### src/rtl/spi_burst_arbiter.sv
// Shares one byte-level SPI master driver among N_REQ requesters: round-robin grant per burst,
// per-byte start/busy/done sequencing, rx byte return and abort of hung transfers.
module spi_burst_arbiter #(
    parameter int unsigned N_REQ   = 2,
    parameter int unsigned TIMEOUT = 255
) (
    input  logic                 clk_i,
    input  logic                 rst_n_i,
    input  logic [N_REQ-1:0]     req_valid_i,
    input  logic [8*N_REQ-1:0]   req_data_i,
    input  logic [N_REQ-1:0]     req_last_i,
    output logic [N_REQ-1:0]     req_ready_o,
    output logic                 rsp_valid_o,
    output logic [2:0]           rsp_id_o,
    output logic [7:0]           rsp_data_o,
    output logic                 rsp_last_o,
    output logic                 rsp_err_o,
    output logic                 busy_o,
    output logic                 drv_start_o,
    output logic [7:0]           drv_data_o,
    input  logic                 drv_ready_i,
    input  logic [7:0]           drv_data_i
);

    localparam int unsigned IDW  = 3;
    localparam int unsigned DW   = 8;
    localparam int unsigned CW   = 16;
    localparam int unsigned MAXR = 8;
    localparam int unsigned PW   = MAXR * DW;

    typedef enum logic [2:0] {
        S_IDLE      = 3'd0,
        S_START     = 3'd1,
        S_WAIT_BUSY = 3'd2,
        S_WAIT_DONE = 3'd3,
        S_RESP      = 3'd4,
        S_HOLD      = 3'd5
    } state_t;

    state_t             r_state;
    state_t             w_state_nxt;
    logic [IDW-1:0]     r_grant;
    logic [IDW-1:0]     w_grant_nxt;
    logic [IDW-1:0]     r_ptr;
    logic [IDW-1:0]     w_ptr_nxt;
    logic               r_last;
    logic               w_last_nxt;
    logic               r_err;
    logic               w_err_nxt;
    logic [CW-1:0]      r_cnt;
    logic [CW-1:0]      w_cnt_nxt;
    logic [DW-1:0]      w_rsp_data_nxt;

    logic [N_REQ-1:0]   r_req_ready;
    logic               r_rsp_valid;
    logic [IDW-1:0]     r_rsp_id;
    logic [DW-1:0]      r_rsp_data;
    logic               r_rsp_last;
    logic               r_rsp_err;
    logic               r_busy;
    logic               r_drv_start;
    logic [DW-1:0]      r_drv_data;
    logic [DW-1:0]      w_drv_data_nxt;

    logic [MAXR-1:0]    w_valid_pad;
    logic [MAXR-1:0]    w_last_pad;
    logic [PW-1:0]      w_data_pad;
    logic [MAXR-1:0]    w_onehot;
    logic [3:0]         w_scan;
    logic [3:0]         w_ptr_inc;
    logic               w_arb_found;
    logic [IDW-1:0]     w_arb_idx;

    // Requester vectors widened to 8 entries so a 3-bit index is always in range.
    assign w_valid_pad = MAXR'(req_valid_i);
    assign w_last_pad  = MAXR'(req_last_i);
    assign w_data_pad  = PW'(req_data_i);
    assign w_onehot    = MAXR'(1) << w_grant_nxt;

    // Next-state, arbitration and datapath updates.
    always_comb begin
        w_state_nxt    = r_state;
        w_grant_nxt    = r_grant;
        w_ptr_nxt      = r_ptr;
        w_last_nxt     = r_last;
        w_err_nxt      = r_err;
        w_cnt_nxt      = r_cnt;
        w_rsp_data_nxt = '0;
        w_drv_data_nxt = r_drv_data;
        w_arb_found    = 1'b0;
        w_arb_idx      = '0;
        w_scan         = '0;

        for (int i = 0; i < int'(N_REQ); i++) begin
            w_scan = 4'(r_ptr) + 4'(i);
            if (w_scan >= 4'(N_REQ)) begin
                w_scan = w_scan - 4'(N_REQ);
            end
            if (!w_arb_found && w_valid_pad[w_scan[2:0]]) begin
                w_arb_found = 1'b1;
                w_arb_idx   = w_scan[2:0];
            end
        end

        w_ptr_inc = 4'(r_grant) + 4'd1;
        if (w_ptr_inc >= 4'(N_REQ)) begin
            w_ptr_inc = 4'd0;
        end

        case (r_state)
            S_IDLE: begin
                if (w_arb_found && drv_ready_i) begin
                    w_state_nxt = S_START;
                    w_grant_nxt = w_arb_idx;
                end
            end
            S_START: begin
                w_state_nxt = S_WAIT_BUSY;
                w_cnt_nxt   = '0;
            end
            S_WAIT_BUSY: begin
                if (!drv_ready_i) begin
                    w_state_nxt = S_WAIT_DONE;
                    w_cnt_nxt   = '0;
                end else if (r_cnt == CW'(TIMEOUT - 1)) begin
                    w_state_nxt = S_RESP;
                    w_err_nxt   = 1'b1;
                    w_cnt_nxt   = '0;
                end else begin
                    w_cnt_nxt = r_cnt + CW'(1);
                end
            end
            S_WAIT_DONE: begin
                if (drv_ready_i) begin
                    w_state_nxt    = S_RESP;
                    w_rsp_data_nxt = drv_data_i;
                end else if (r_cnt == CW'(TIMEOUT - 1)) begin
                    w_state_nxt = S_RESP;
                    w_err_nxt   = 1'b1;
                    w_cnt_nxt   = '0;
                end else begin
                    w_cnt_nxt = r_cnt + CW'(1);
                end
            end
            S_RESP: begin
                if (r_last || r_err) begin
                    w_state_nxt = S_IDLE;
                    w_ptr_nxt   = IDW'(w_ptr_inc);
                end else if (w_valid_pad[r_grant]) begin
                    w_state_nxt = S_START;
                end else begin
                    w_state_nxt = S_HOLD;
                end
            end
            S_HOLD: begin
                if (w_valid_pad[r_grant]) begin
                    w_state_nxt = S_START;
                end
            end
            default: begin
                w_state_nxt = S_IDLE;
            end
        endcase

        // Byte and last flag are taken while the requester still holds them, i.e. on entry to START.
        if (w_state_nxt == S_START) begin
            w_drv_data_nxt = w_data_pad[{w_grant_nxt, 3'b000} +: DW];
            w_last_nxt     = w_last_pad[w_grant_nxt];
            w_err_nxt      = 1'b0;
        end
    end

    // State, datapath and registered outputs.
    always_ff @(posedge clk_i or negedge rst_n_i) begin
        if (!rst_n_i) begin
            r_state     <= S_IDLE;
            r_grant     <= '0;
            r_ptr       <= '0;
            r_last      <= 1'b0;
            r_err       <= 1'b0;
            r_cnt       <= '0;
            r_req_ready <= '0;
            r_rsp_valid <= 1'b0;
            r_rsp_id    <= '0;
            r_rsp_data  <= '0;
            r_rsp_last  <= 1'b0;
            r_rsp_err   <= 1'b0;
            r_busy      <= 1'b0;
            r_drv_start <= 1'b0;
            r_drv_data  <= '0;
        end else begin
            r_state     <= w_state_nxt;
            r_grant     <= w_grant_nxt;
            r_ptr       <= w_ptr_nxt;
            r_last      <= w_last_nxt;
            r_err       <= w_err_nxt;
            r_cnt       <= w_cnt_nxt;
            r_req_ready <= (w_state_nxt == S_START) ? N_REQ'(w_onehot) : '0;
            r_drv_start <= (w_state_nxt == S_START);
            r_drv_data  <= w_drv_data_nxt;
            r_rsp_valid <= (w_state_nxt == S_RESP);
            r_rsp_id    <= (w_state_nxt == S_RESP) ? w_grant_nxt : '0;
            r_rsp_data  <= (w_state_nxt == S_RESP) ? w_rsp_data_nxt : '0;
            r_rsp_last  <= (w_state_nxt == S_RESP) ? (w_last_nxt | w_err_nxt) : 1'b0;
            r_rsp_err   <= (w_state_nxt == S_RESP) ? w_err_nxt : 1'b0;
            r_busy      <= (w_state_nxt != S_IDLE);
        end
    end

    assign req_ready_o = r_req_ready;
    assign rsp_valid_o = r_rsp_valid;
    assign rsp_id_o    = r_rsp_id;
    assign rsp_data_o  = r_rsp_data;
    assign rsp_last_o  = r_rsp_last;
    assign rsp_err_o   = r_rsp_err;
    assign busy_o      = r_busy;
    assign drv_start_o = r_drv_start;
    assign drv_data_o  = r_drv_data;

endmodule

### config.mk
export PLATFORM = ihp-sg13g2
export DESIGN_NAME = spi_burst_arbiter
export DESIGN_NICKNAME = d
export VERILOG_FILES = /design/src/rtl/spi_burst_arbiter.sv
export SDC_FILE = /design/constraint.sdc
export NUM_CORES = 1
export LEC_CHECK = 0
export ABC_AREA = 1
export BUFFER_PORTS_ARGS = -buffer_cell sg13g2_buf_4
export CORE_UTILIZATION = 48
export CTS_CLUSTER_SIZE = 8
export DETAILED_ROUTE_END_ITERATION = 8
export GPL_TIMING_DRIVEN = 0
export PLACE_DENSITY = 0.77
export SYNTH_ARGS = -nofsm -noshare
export SYNTH_HDL_FRONTEND = slang
export SYNTH_SLANG_ARGS = --single-unit
### constraint.sdc
create_clock -name clk_i -period 1.4 [get_ports clk_i]
set_input_delay 0.07 -clock clk_i [delete_from_list [all_inputs] [get_ports clk_i]]
set_output_delay 0.07 -clock clk_i [all_outputs]
set_load 0.05 [all_outputs]
==> run_results.csv, run 1 <==
group,metric,value,unit
drt,drt_iter0_markers,214,
die,num_io_pins,57,
grt,grt_use_total,8.76,%
synth,syn_inst,264,
die,die_area,16600,um2
synth,syn_nets,295,
power_and_ir_drop,power.leakage,201,nW
power_and_ir_drop,power.density,827,nW/um2
grt,overflow,0,
die,tap_cells,0,
placed_design,port_buffers,56,
synth,yosysSeqAreaShare,59.2,%
drt,wirelength,10400,um
sta,fin_skew,0.00901,ns
critical_path,endpoint_kind,"flip-flop",
sta,slew_headroom,89.9,%
drt,vias,2331,
critical_path,startpoint_type,"flip-flop",
drt,viasPerCell,5.81,
critical_path,cp.required,1.51,ns
run,drv_cap,0,
cells_and_area,area_growth,43.6,%
critical_path,worstPathArrival,1.65,ns
drt,wl_per_cell,25.9,um
cts,clockRootBuffer,"buf_4",
drt,metal2_length,5950,um
drt,highest_layer,"Metal4",
die,die_height,129,um
synth,synthTopCellsByArea,"dfrbpq_1 59%, nand2_1 8.9%, inv_1 4.6%, nor2_1 4.6%, a21oi_1 3.9%",
power_and_ir_drop,peakVddDrop,4.41,mV
synth,yosysWarnings,1,
synth,synth.ff_latch_count,51,
synth,yosysTopAreaCellShare,59.2,%
cts,clock_latency,0.23,ns
synth,synth_area_per_cell,16.0,um2
critical_path,critPathKind,"reg -> reg",
synth,synth_cell_types,24,
die,std_cell_rows,24,
critical_path,cp_max_fo,8,
sta,drv_slew,0,
hold_path,hold_class,"in -> reg",
cells_and_area,fin_area,6060,um2
sta,worst_slack,-0.141,ns
sta,tightestPinTransition,0.254,ns
sta,drv_fanout,0,
drt,routed-wl-metal3,3930,um
die,core_area,8450,um2
cells_and_area,num_antenna_cells,0,
cts,ctsLongestPathBuffers,2,
sta,setup_viol,12,
cts,clock-sinks,51,
die,start_util,50.0,%
cells_and_area,nets,429,
die,die_width,129,um
drt,first_pass_iters,4,
placed_design,dpl-instance-area,5120,um2
cts,cts_htree_levels,3,
cts,cts_buffers,9,
grt,grt_max_degree,9,
synth,yosys.area.top_type,"dfrbpq_1",
grt,grt_pass1_wl,15800,um
sta,rsz0062_at_grt,"true",
cells_and_area,fin_util,71.8,%
sta,fmax,0.649,GHz
cts,clk_pin_slew,0.06,ns
grt,antenna_found_initial,0,
drt,drc,0,
sta,hold_viol,0,
drt,ant_nets,0,
sta,period_share,110,%
placed_design,place_hpwl,6500,um
status,status,"finished, violations left",
drt,wl_metal4,507,um
grt,first_global_vias,2358,
placed_design,gp_congestion,0.478,
synth,yosysMostFrequentCell,"nand2_1",
status,violations,"negative setup slack",
synth,synth_area,4220,um2
cts,tritoncts,"done",
synth,synthTopCellsByCount,"52 x nand2_1, 51 x dfrbpq_1, 36 x inv_1",
sta,fin_crit,1.54,ns
synth,ys.flop_type,"dfrbpq_1",
cells_and_area,drive_gt1_share,28.4,%
==> area by class of cell <==
type | instances | area (um2)
flip-flops and latches | 51 | 2510
inverters | 37 | 212
clock inverters | 5 | 27.2
fillers | 368 | 2380
plain buffers | 3 | 41.7
multi-input cells | 173 | 1570
clock buffers | 9 | 131
repair buffers | 123 | 1570
==> what timing repair did <==
item	4_1_cts	5_1_grt
setup endpoints to repair	16	18
pin swaps	6	12
setup buffers	32	14
hold buffers	13	3
gates resized for setup	25	30
hold endpoints to repair	13	3
==> sequential cells by signal, indices dropped and copies added (netlist names), 2 cells and up <==
| signal | flops |
|---|---|
| rsp_data_o | 8 |
| drv_data_o | 8 |
| r_state | 3 |
| r_grant | 3 |
| rsp_id_o | 3 |
| req_ready_o | 2 |
| r_cnt | 16 |
==> layer usage <==
layer	vias to the layer above	global-route usage, %
Metal5	-	0
Metal4	0	0.316
Metal3	92	11.9
Metal2	1079	24.4
Metal1	1160	-
==> power by group <==
group          switching (mW)  internal [mW]  total [mW]
logic                    1.10          0.808        1.91
clock network           0.329          0.248       0.577
registers               0.123           2.41        2.53
==> logic make-up (layout without fill, tap and decap cells) <==
group / Yosys count / in the layout / synth area share [%]
and+or+nand+nor: 136 / 136 / 26.5
DFF: 51 / 51 / 59.2
buffers and inverters: 40 / 177 / 5.63
AOI/OAI and AO/OA: 37 / 37 / 8.67
==> final timing paths <==
path,startpoint,end,slack (ns),cells after the start
max,r_state[1],drv_data_o[1],-0.14,15
min,req_data_i[4],drv_data_o[4],0.03,3
max reg2reg,r_state[1],drv_data_o[1],-0.14,15
min reg2reg,r_grant[2],r_grant[2],0.29,1
max in group asynchronous,rst_n_i,busy_o,0.51,4
min in group asynchronous,rst_n_i,rsp_id_o[0],0.30,2
==> cell usage in the layout, fill, tap and decap left out, types with 3 or more instances in the layout <==
| master | n |
|---|---|
| nor3_2 | 4 |
| nand3_1 | 11 |
| buf_8 | 6 |
| buf_4 | 65 |
| nor2b_1 | 16 |
| o21ai_1 | 8 |
| nand2_1 | 45 |
| a221oi_1 | 3 |
| nand2_2 | 10 |
| dlygate4sd3_1 | 16 |
| nand2b_1 | 4 |
| inv_1 | 38 |
| nor2_2 | 4 |
| nor2_1 | 23 |
| a21oi_1 | 16 |
| inv_2 | 3 |
| buf_2 | 8 |
| dfrbpq_2 | 6 |
| buf_1 | 39 |
| a22oi_1 | 8 |
| nor2b_2 | 4 |
| dfrbpq_1 | 45 |
| nor3_1 | 9 |
==> metrics by stage <==
stage,TNS [ns],hold slack (ns),setup WS [ns],power [mW],std cells
after global placement,-1.27,0.223,-0.148,3.83,320
after CTS,-0.109,0.00207,-0.0606,4.82,390
after floorplan,0,0.160,0.108,3.39,264
after global routing,-2.44,0.00974,-0.231,5.23,401
after detailed placement,-5.70,0.225,-0.606,3.91,332
final,-1.17,0.0294,-0.141,5.02,401
==> worst max-delay path, stage by stage, from the launching register on <==
cell      delay (ns)
dfrbpq_2        0.20
buf_2           0.08
buf_2           0.09
buf_2           0.08
nor2_2          0.04
nor2b_2         0.09
nand2_2         0.04
nand3_1         0.14
nor3_2          0.14
inv_2           0.07
buf_8           0.08
buf_16          0.07
nor2b_2         0.08
buf_8           0.11
a22oi_1         0.06
nand2_1         0.05
(Power assumes the default switching activity.)
==> run 2, diff against run 1 <==
--- a/config.mk
+++ b/config.mk
@@ -11,6 +11,7 @@
 export CTS_CLUSTER_SIZE = 8
 export DETAILED_ROUTE_END_ITERATION = 8
 export GPL_TIMING_DRIVEN = 0
+export MAX_ROUTING_LAYER = Metal4
 export PLACE_DENSITY = 0.77
 export SYNTH_ARGS = -nofsm -noshare
 export SYNTH_HDL_FRONTEND = slang
==> constraint.sdc (replaced) <==
create_clock -name clk_i -period 1.4 [get_ports clk_i]
set_input_delay 0.28 -clock clk_i [delete_from_list [all_inputs] [get_ports clk_i]]
set_output_delay 0.28 -clock clk_i [all_outputs]
set_load 0.05 [all_outputs]
==> run 2 against run 1 <==
Against the previous run: combinational power decreased by 5%; the flow still finishes with violations (negative setup slack); global-route usage up 2.5 points; core utilization decreased by 3.6 points; worst setup slack improved by 0.024 ns; critical path type unchanged.
==> run_results.csv, run 2 (synthesis results as in run 1) <==
group,metric,value,unit
drt,drc,0,
cells_and_area,nets,412,
placed_design,port_buffers,56,
cells_and_area,seq_area,2510,um2
sta,rsz0062_at_grt,"true",
critical_path,cp_slowest_stage_delay,0.19,ns
power_and_ir_drop,power.density,851,nW/um2
sta,fmax,0.659,GHz
cells_and_area,final_common_cell,"buf_4",
sta,worst_slack,-0.117,ns
hold_path,hold_class,"in -> reg",
hold_path,hold_depth,2,
sta,fin_hold_ws,0.194,ns
cells_and_area,multi_input_area,1560,um2
drt,wl_per_cell,24.6,um
grt,overflow,0,
drt,vias,2205,
hold_path,hold_end,"rsp_data_o[2]",
cells_and_area,largest_reg_flops,16,
die,die_height,129,um
grt,grt_max_degree,9,
critical_path,rr_worst_depth,15,
cts,clock-sinks,51,
cells_and_area,regMostFlops,"r_cnt",
cts,ctsHoldBuffers,0,
critical_path,reg2reg_slack,-0.12,ns
drt,viasPerCell,5.74,
cells_and_area,n_fill_cell,403,
critical_path,worstPathArrival,1.63,ns
cells_and_area,drive_gt1_share,28.6,%
sta,tightestPinTransition,0.261,ns
die,core_area,8450,um2
sta,drv_slew,0,
cts,cts_buffers,9,
drt,ant_nets,0,
sta,slew_headroom,89.6,%
status,violations,"negative setup slack",
hold_path,min_from,"drv_data_i[2]",
run,drv_cap,0,
die,tap_cells,0,
placed_design,gp_congestion,0.589,
die,std_cell_rows,24,
die,num_io_pins,57,
grt,antenna_found_initial,0,
sta,fin_skew,0.00852,ns
cts,clock_latency,0.24,ns
grt,grt_pass1_wl,14800,um
cts,tritoncts,"done",
die,start_util,50.0,%
drt,wirelength,9460,um
die,die_area,16600,um2
status,status,"finished, violations left",
power_and_ir_drop,power,4.90,mW
power_and_ir_drop,power.leakage,209,nW
drt,first_pass_iters,4,
cells_and_area,area_growth,36.4,%
grt,first_global_vias,2311,
cells_and_area,num_antenna_cells,0,
sta,hold_viol,0,
critical_path,critPathKind,"reg -> reg",
cells_and_area,final_cell_mix,"66 x buf_4, 47 x nand2_1, 45 x dfrbpq_1",
critical_path,startpoint_type,"flip-flop",
sta,setup_viol,12,
critical_path,crit_slowest_cell,"dfrbpq_2",
critical_path,reg2reg_to,"drv_data_o[1]",
sta,period_share,108,%
cts,ctsLongestPathBuffers,2,
drt,drt_iter0_markers,161,
critical_path,cp.required,1.51,ns
grt,grt_use_total,11.2,%
placed_design,place_hpwl,6500,um
sta,fin_crit,1.52,ns
cts,clk_pin_slew,0.05,ns
sta,drv_fanout,0,
cts,clockRootBuffer,"buf_4",
cts,cts_htree_levels,3,
critical_path,cp_max_fo,8,
critical_path,crit_path_cell_trace,"buf_2 > buf_2 > buf_2 > nor2_2 > nor2b_2 > nand2_2 > nand3_1 > nor3_2 > inv_2 > buf_8 > buf_16 > nor2b_2 > buf_8 > a22oi_1 > nand2_1",
power_and_ir_drop,peakVddDrop,5.36,mV
critical_path,crit_top_cell,"buf_2",
die,die_width,129,um
critical_path,endpoint_kind,"flip-flop",
critical_path,r2r_start,"r_state[1]",
-- run 2: power by group --
part	total [mW]	switching (mW)	internal, mW
Clock	0.573	0.325	0.248
Combinational	1.81	1.05	0.756
Sequential	2.52	0.112	2.41
Total	4.90	1.49	3.41
-- run 2: metal layers --
layer	vias up	wire (um)	track usage, %
Metal3	75	3810	11.7
Metal1	1126	-	-
Metal2	1004	5220	21.4
Metal4	0	427	0.373
Metal5	-	0	-
-- run 2: layout make-up --
type / count / share of cell area (%)
sequential: 51 / 43.6
clock buffer: 9 / 2.27
timing repair buffer: 106 / 22.2
multi-input combinational: 173 / 27.1
clock inverter: 5 / 0.472
buffer: 3 / 0.693
inverter: 37 / 3.69
-- run 2: worst max-delay path by stage --
stage	from	to
floorplan	r_state[1]	drv_data_o[1]
detailed placement	drv_ready_i	drv_data_o[1]
global route	r_cnt[1]	drv_data_o[6]
finish	r_state[1]	drv_data_o[1]
CTS	r_state[1]	r_state[0]
global placement	drv_ready_i	drv_data_o[4]
-- run 2: worst max-delay path: cells and delay by family (launching register included) --
kind | cells | cell delay, ns
buf+inv | 7 | 0.56
flops | 1 | 0.19
compound gates | 1 | 0.07
simple gates | 7 | 0.58
-- run 2: stage by stage --
stage	area (um2)	instances	utilization, %	setup slack [ns]	TNS (ns)
6_report	5760	384	68.2	-0.117	-0.938
5_1_grt	5760	384	68.2	-0.211	-2.14
4_1_cts	5650	377	66.9	-0.0606	-0.109
3_5_place_dp	5120	332	60.7	-0.636	-6.08
3_3_place_gp	5040	320	59.6	-0.181	-1.66
2_1_floorplan	4220	264	-	0.108	0
-- run 2: repair_timing --
item / in CTS / in global routing
endpoints found under the setup margin: 16 / 17
pin swaps: 6 / 13
resized for setup: 25 / 24
endpoints found under the hold margin: 0 / 0
setup buffers: 32 / 13
==> run 3, diff against run 2 <==
--- a/config.mk
+++ b/config.mk
@@ -13,6 +13,7 @@
 export GPL_TIMING_DRIVEN = 0
 export MAX_ROUTING_LAYER = Metal4
 export PLACE_DENSITY = 0.77
+export RECOVER_POWER = 25
 export SYNTH_ARGS = -nofsm -noshare
 export SYNTH_HDL_FRONTEND = slang
 export SYNTH_SLANG_ARGS = --single-unit
==> run 3 against run 2 <==
Against the previous run: die area unchanged; the flow still finishes with violations (negative setup slack); flip-flop and latch count unchanged; first-iteration DRC count rose by 15%; non-clock buffer count did not move; critical path depth did not move; worst hold slack is essentially flat; clock power about the same; register-to-register slack barely moved; highest routed layer unchanged; cell count unchanged; combinational power about the same; routed wire length barely moved; largest cell class unchanged.
==> run_results.csv, run 3 (synthesis results as in run 1) <==
group,metric,value,unit
grt,grt_use_total,11.2,%
critical_path,cp_max_fo,8,
placed_design,place_hpwl,6500,um
die,die_area,16600,um2
sta,period_share,108,%
power_and_ir_drop,power_switching_share,30.4,%
critical_path,startpoint_type,"flip-flop",
sta,fin_skew,0.00817,ns
critical_path,crit_slowest_cell,"dfrbpq_2",
critical_path,worstPathArrival,1.63,ns
sta,worst_slack,-0.117,ns
placed_design,dpl.cell_count,332,
power_and_ir_drop,peakVddDrop,5.36,mV
drt,wl_per_cell,24.6,um
die,die_width,129,um
power_and_ir_drop,p_clk_share,11.7,%
run,drv_cap,0,
cts,clockRootBuffer,"buf_4",
drt,drc,0,
drt,viasPerCell,5.77,
placed_design,gp_congestion,0.589,
power_and_ir_drop,netSwitchingPower,1.49,mW
drt,wirelength,9460,um
hold_path,hold_class,"in -> reg",
cts,clk_pin_slew,0.05,ns
die,std_cell_rows,24,
power_and_ir_drop,power.leakage,210,nW
critical_path,crit_path_cell_trace,"buf_2 > buf_2 > buf_2 > nor2_2 > nor2b_2 > nand2_2 > nand3_1 > nor3_2 > inv_2 > buf_8 > buf_16 > nor2b_2 > buf_8 > a22oi_1 > nand2_1",
cells_and_area,final_common_cell,"buf_4",
sta,setup_viol,12,
sta,drv_fanout,0,
power_and_ir_drop,power_frac_comb,36.9,%
placed_design,port_buffers,56,
grt,grt_pass1_wl,14800,um
cells_and_area,drive_gt1_share,28.4,%
hold_path,hold_depth,2,
grt,grt_max_degree,9,
drt,vias,2215,
critical_path,critPathKind,"reg -> reg",
cts,clock-sinks,51,
cells_and_area,fin_cells,384,
sta,fin_crit,1.52,ns
grt,first_global_vias,2311,
drt,drt_iter0_markers,185,
power_and_ir_drop,seqPwrFrac,51.5,%
cts,ctsHoldBuffers,0,
critical_path,path_depth,15,
sta,hold_viol,0,
cts,ctsLongestPathBuffers,2,
cts,clock_latency,0.24,ns
drt,first_pass_iters,4,
die,start_util,50.0,%
cells_and_area,regMostFlops,"r_cnt",
critical_path,crit_buf_inv,7,
sta,drv_slew,0,
status,violations,"negative setup slack",
die,die_height,129,um
critical_path,cp_top_family,"simple AND/OR/NAND/NOR gates",
critical_path,cp_slowest_stage_delay,0.19,ns
grt,antenna_found_initial,0,
die,core_area,8450,um2
cts,cts_buffers,9,
sta,rsz0062_at_grt,"true",
sta,fin_hold_ws,0.194,ns
critical_path,endpoint_kind,"flip-flop",
cts,cts_htree_levels,3,
drt,ant_nets,0,
cells_and_area,num_antenna_cells,0,
power_and_ir_drop,p_int,3.41,mW
cells_and_area,largest_reg_flops,16,
grt,overflow,0,
sta,tightestPinTransition,0.266,ns
critical_path,cp.required,1.51,ns
sta,slew_headroom,89.4,%
cells_and_area,nets,412,
power_and_ir_drop,power.density,852,nW/um2
critical_path,crit_top_cell,"buf_2",
cells_and_area,area_growth,36.2,%
critical_path,rr_worst_depth,15,
cts,tritoncts,"done",
status,status,"finished, violations left",
cells_and_area,final_cell_mix,"65 x buf_4, 47 x nand2_1, 45 x dfrbpq_1",
sta,fmax,0.659,GHz
die,num_io_pins,57,
die,tap_cells,0,
==> run 3: worst paths after layout <==
check / start / end / slack (ns)
min in group asynchronous: rst_n_i / rsp_id_o[0] / 0.52
min: drv_data_i[2] / rsp_data_o[2] / 0.19
min reg2reg: r_grant[2] / r_grant[2] / 0.29
max in group asynchronous: rst_n_i / busy_o / 0.31
max reg2reg: r_state[1] / drv_data_o[1] / -0.12
max: r_state[1] / drv_data_o[1] / -0.12
==> run 3: area by class of cell <==
type,count,area (um2)
inverter,37,212
sequential,51,2510
clock inverter,5,27.2
fill,404,2690
multi-input combinational,173,1560
clock buffer,9,131
timing repair buffer,106,1270
buffer,3,39.9
==> run 3: worst register-to-register path, stage by stage (launching register included) <==
cell and delay, ns:
dfrbpq_2 0.19, buf_2 0.08, buf_2 0.08, buf_2 0.08
nor2_2 0.04, nor2b_2 0.09, nand2_2 0.04, nand3_1 0.14
nor3_2 0.13, inv_2 0.07, buf_8 0.08, buf_16 0.07
nor2b_2 0.08, buf_8 0.10, a22oi_1 0.07, nand2_1 0.05
==> run 3: timing repair <==
| action | CTS | global route |
|---|---|---|
| setup buffers | 32 | 13 |
| endpoints found under the hold margin | 0 | 0 |
| gates cloned | 0 | 0 |
| setup endpoints to repair | 16 | 17 |
| resized for setup | 25 | 24 |
| pin swaps | 6 | 13 |
==> run 3: through the flow <==
step	instance area, um2	util, %	setup TNS, ns	setup WS [ns]	power (mW)
4_1_cts	5650	66.9	-0.109	-0.0606	4.79
3_3_place_gp	5040	59.6	-1.66	-0.181	3.83
3_5_place_dp	5120	60.7	-6.08	-0.636	3.91
5_1_grt	5750	68.1	-2.14	-0.211	5.13
6_report	5750	68.1	-0.947	-0.117	4.90
2_1_floorplan	4220	-	0	0.108	3.39
==> run 3: routing by layer <==
metal   wire length (um)  GRT usage, %  up-vias  part of all wire (%)
Metal5                 0             -        -                     0
Metal4               423         0.373        0                   4.5
Metal3              3780          11.7       75                    40
Metal2              5250          21.4     1013                    55
Metal1                 -             -     1127                     -
==> run 3: power groups by stage <==
stage	clock network (mW)	logic (mW)	registers [mW]
after floorplan	0	0.584	2.81
after global placement	0	1.30	2.53
after detailed placement	0	1.37	2.54
after CTS	0.582	1.70	2.51
after global routing	0.641	1.95	2.54
final	0.572	1.81	2.52
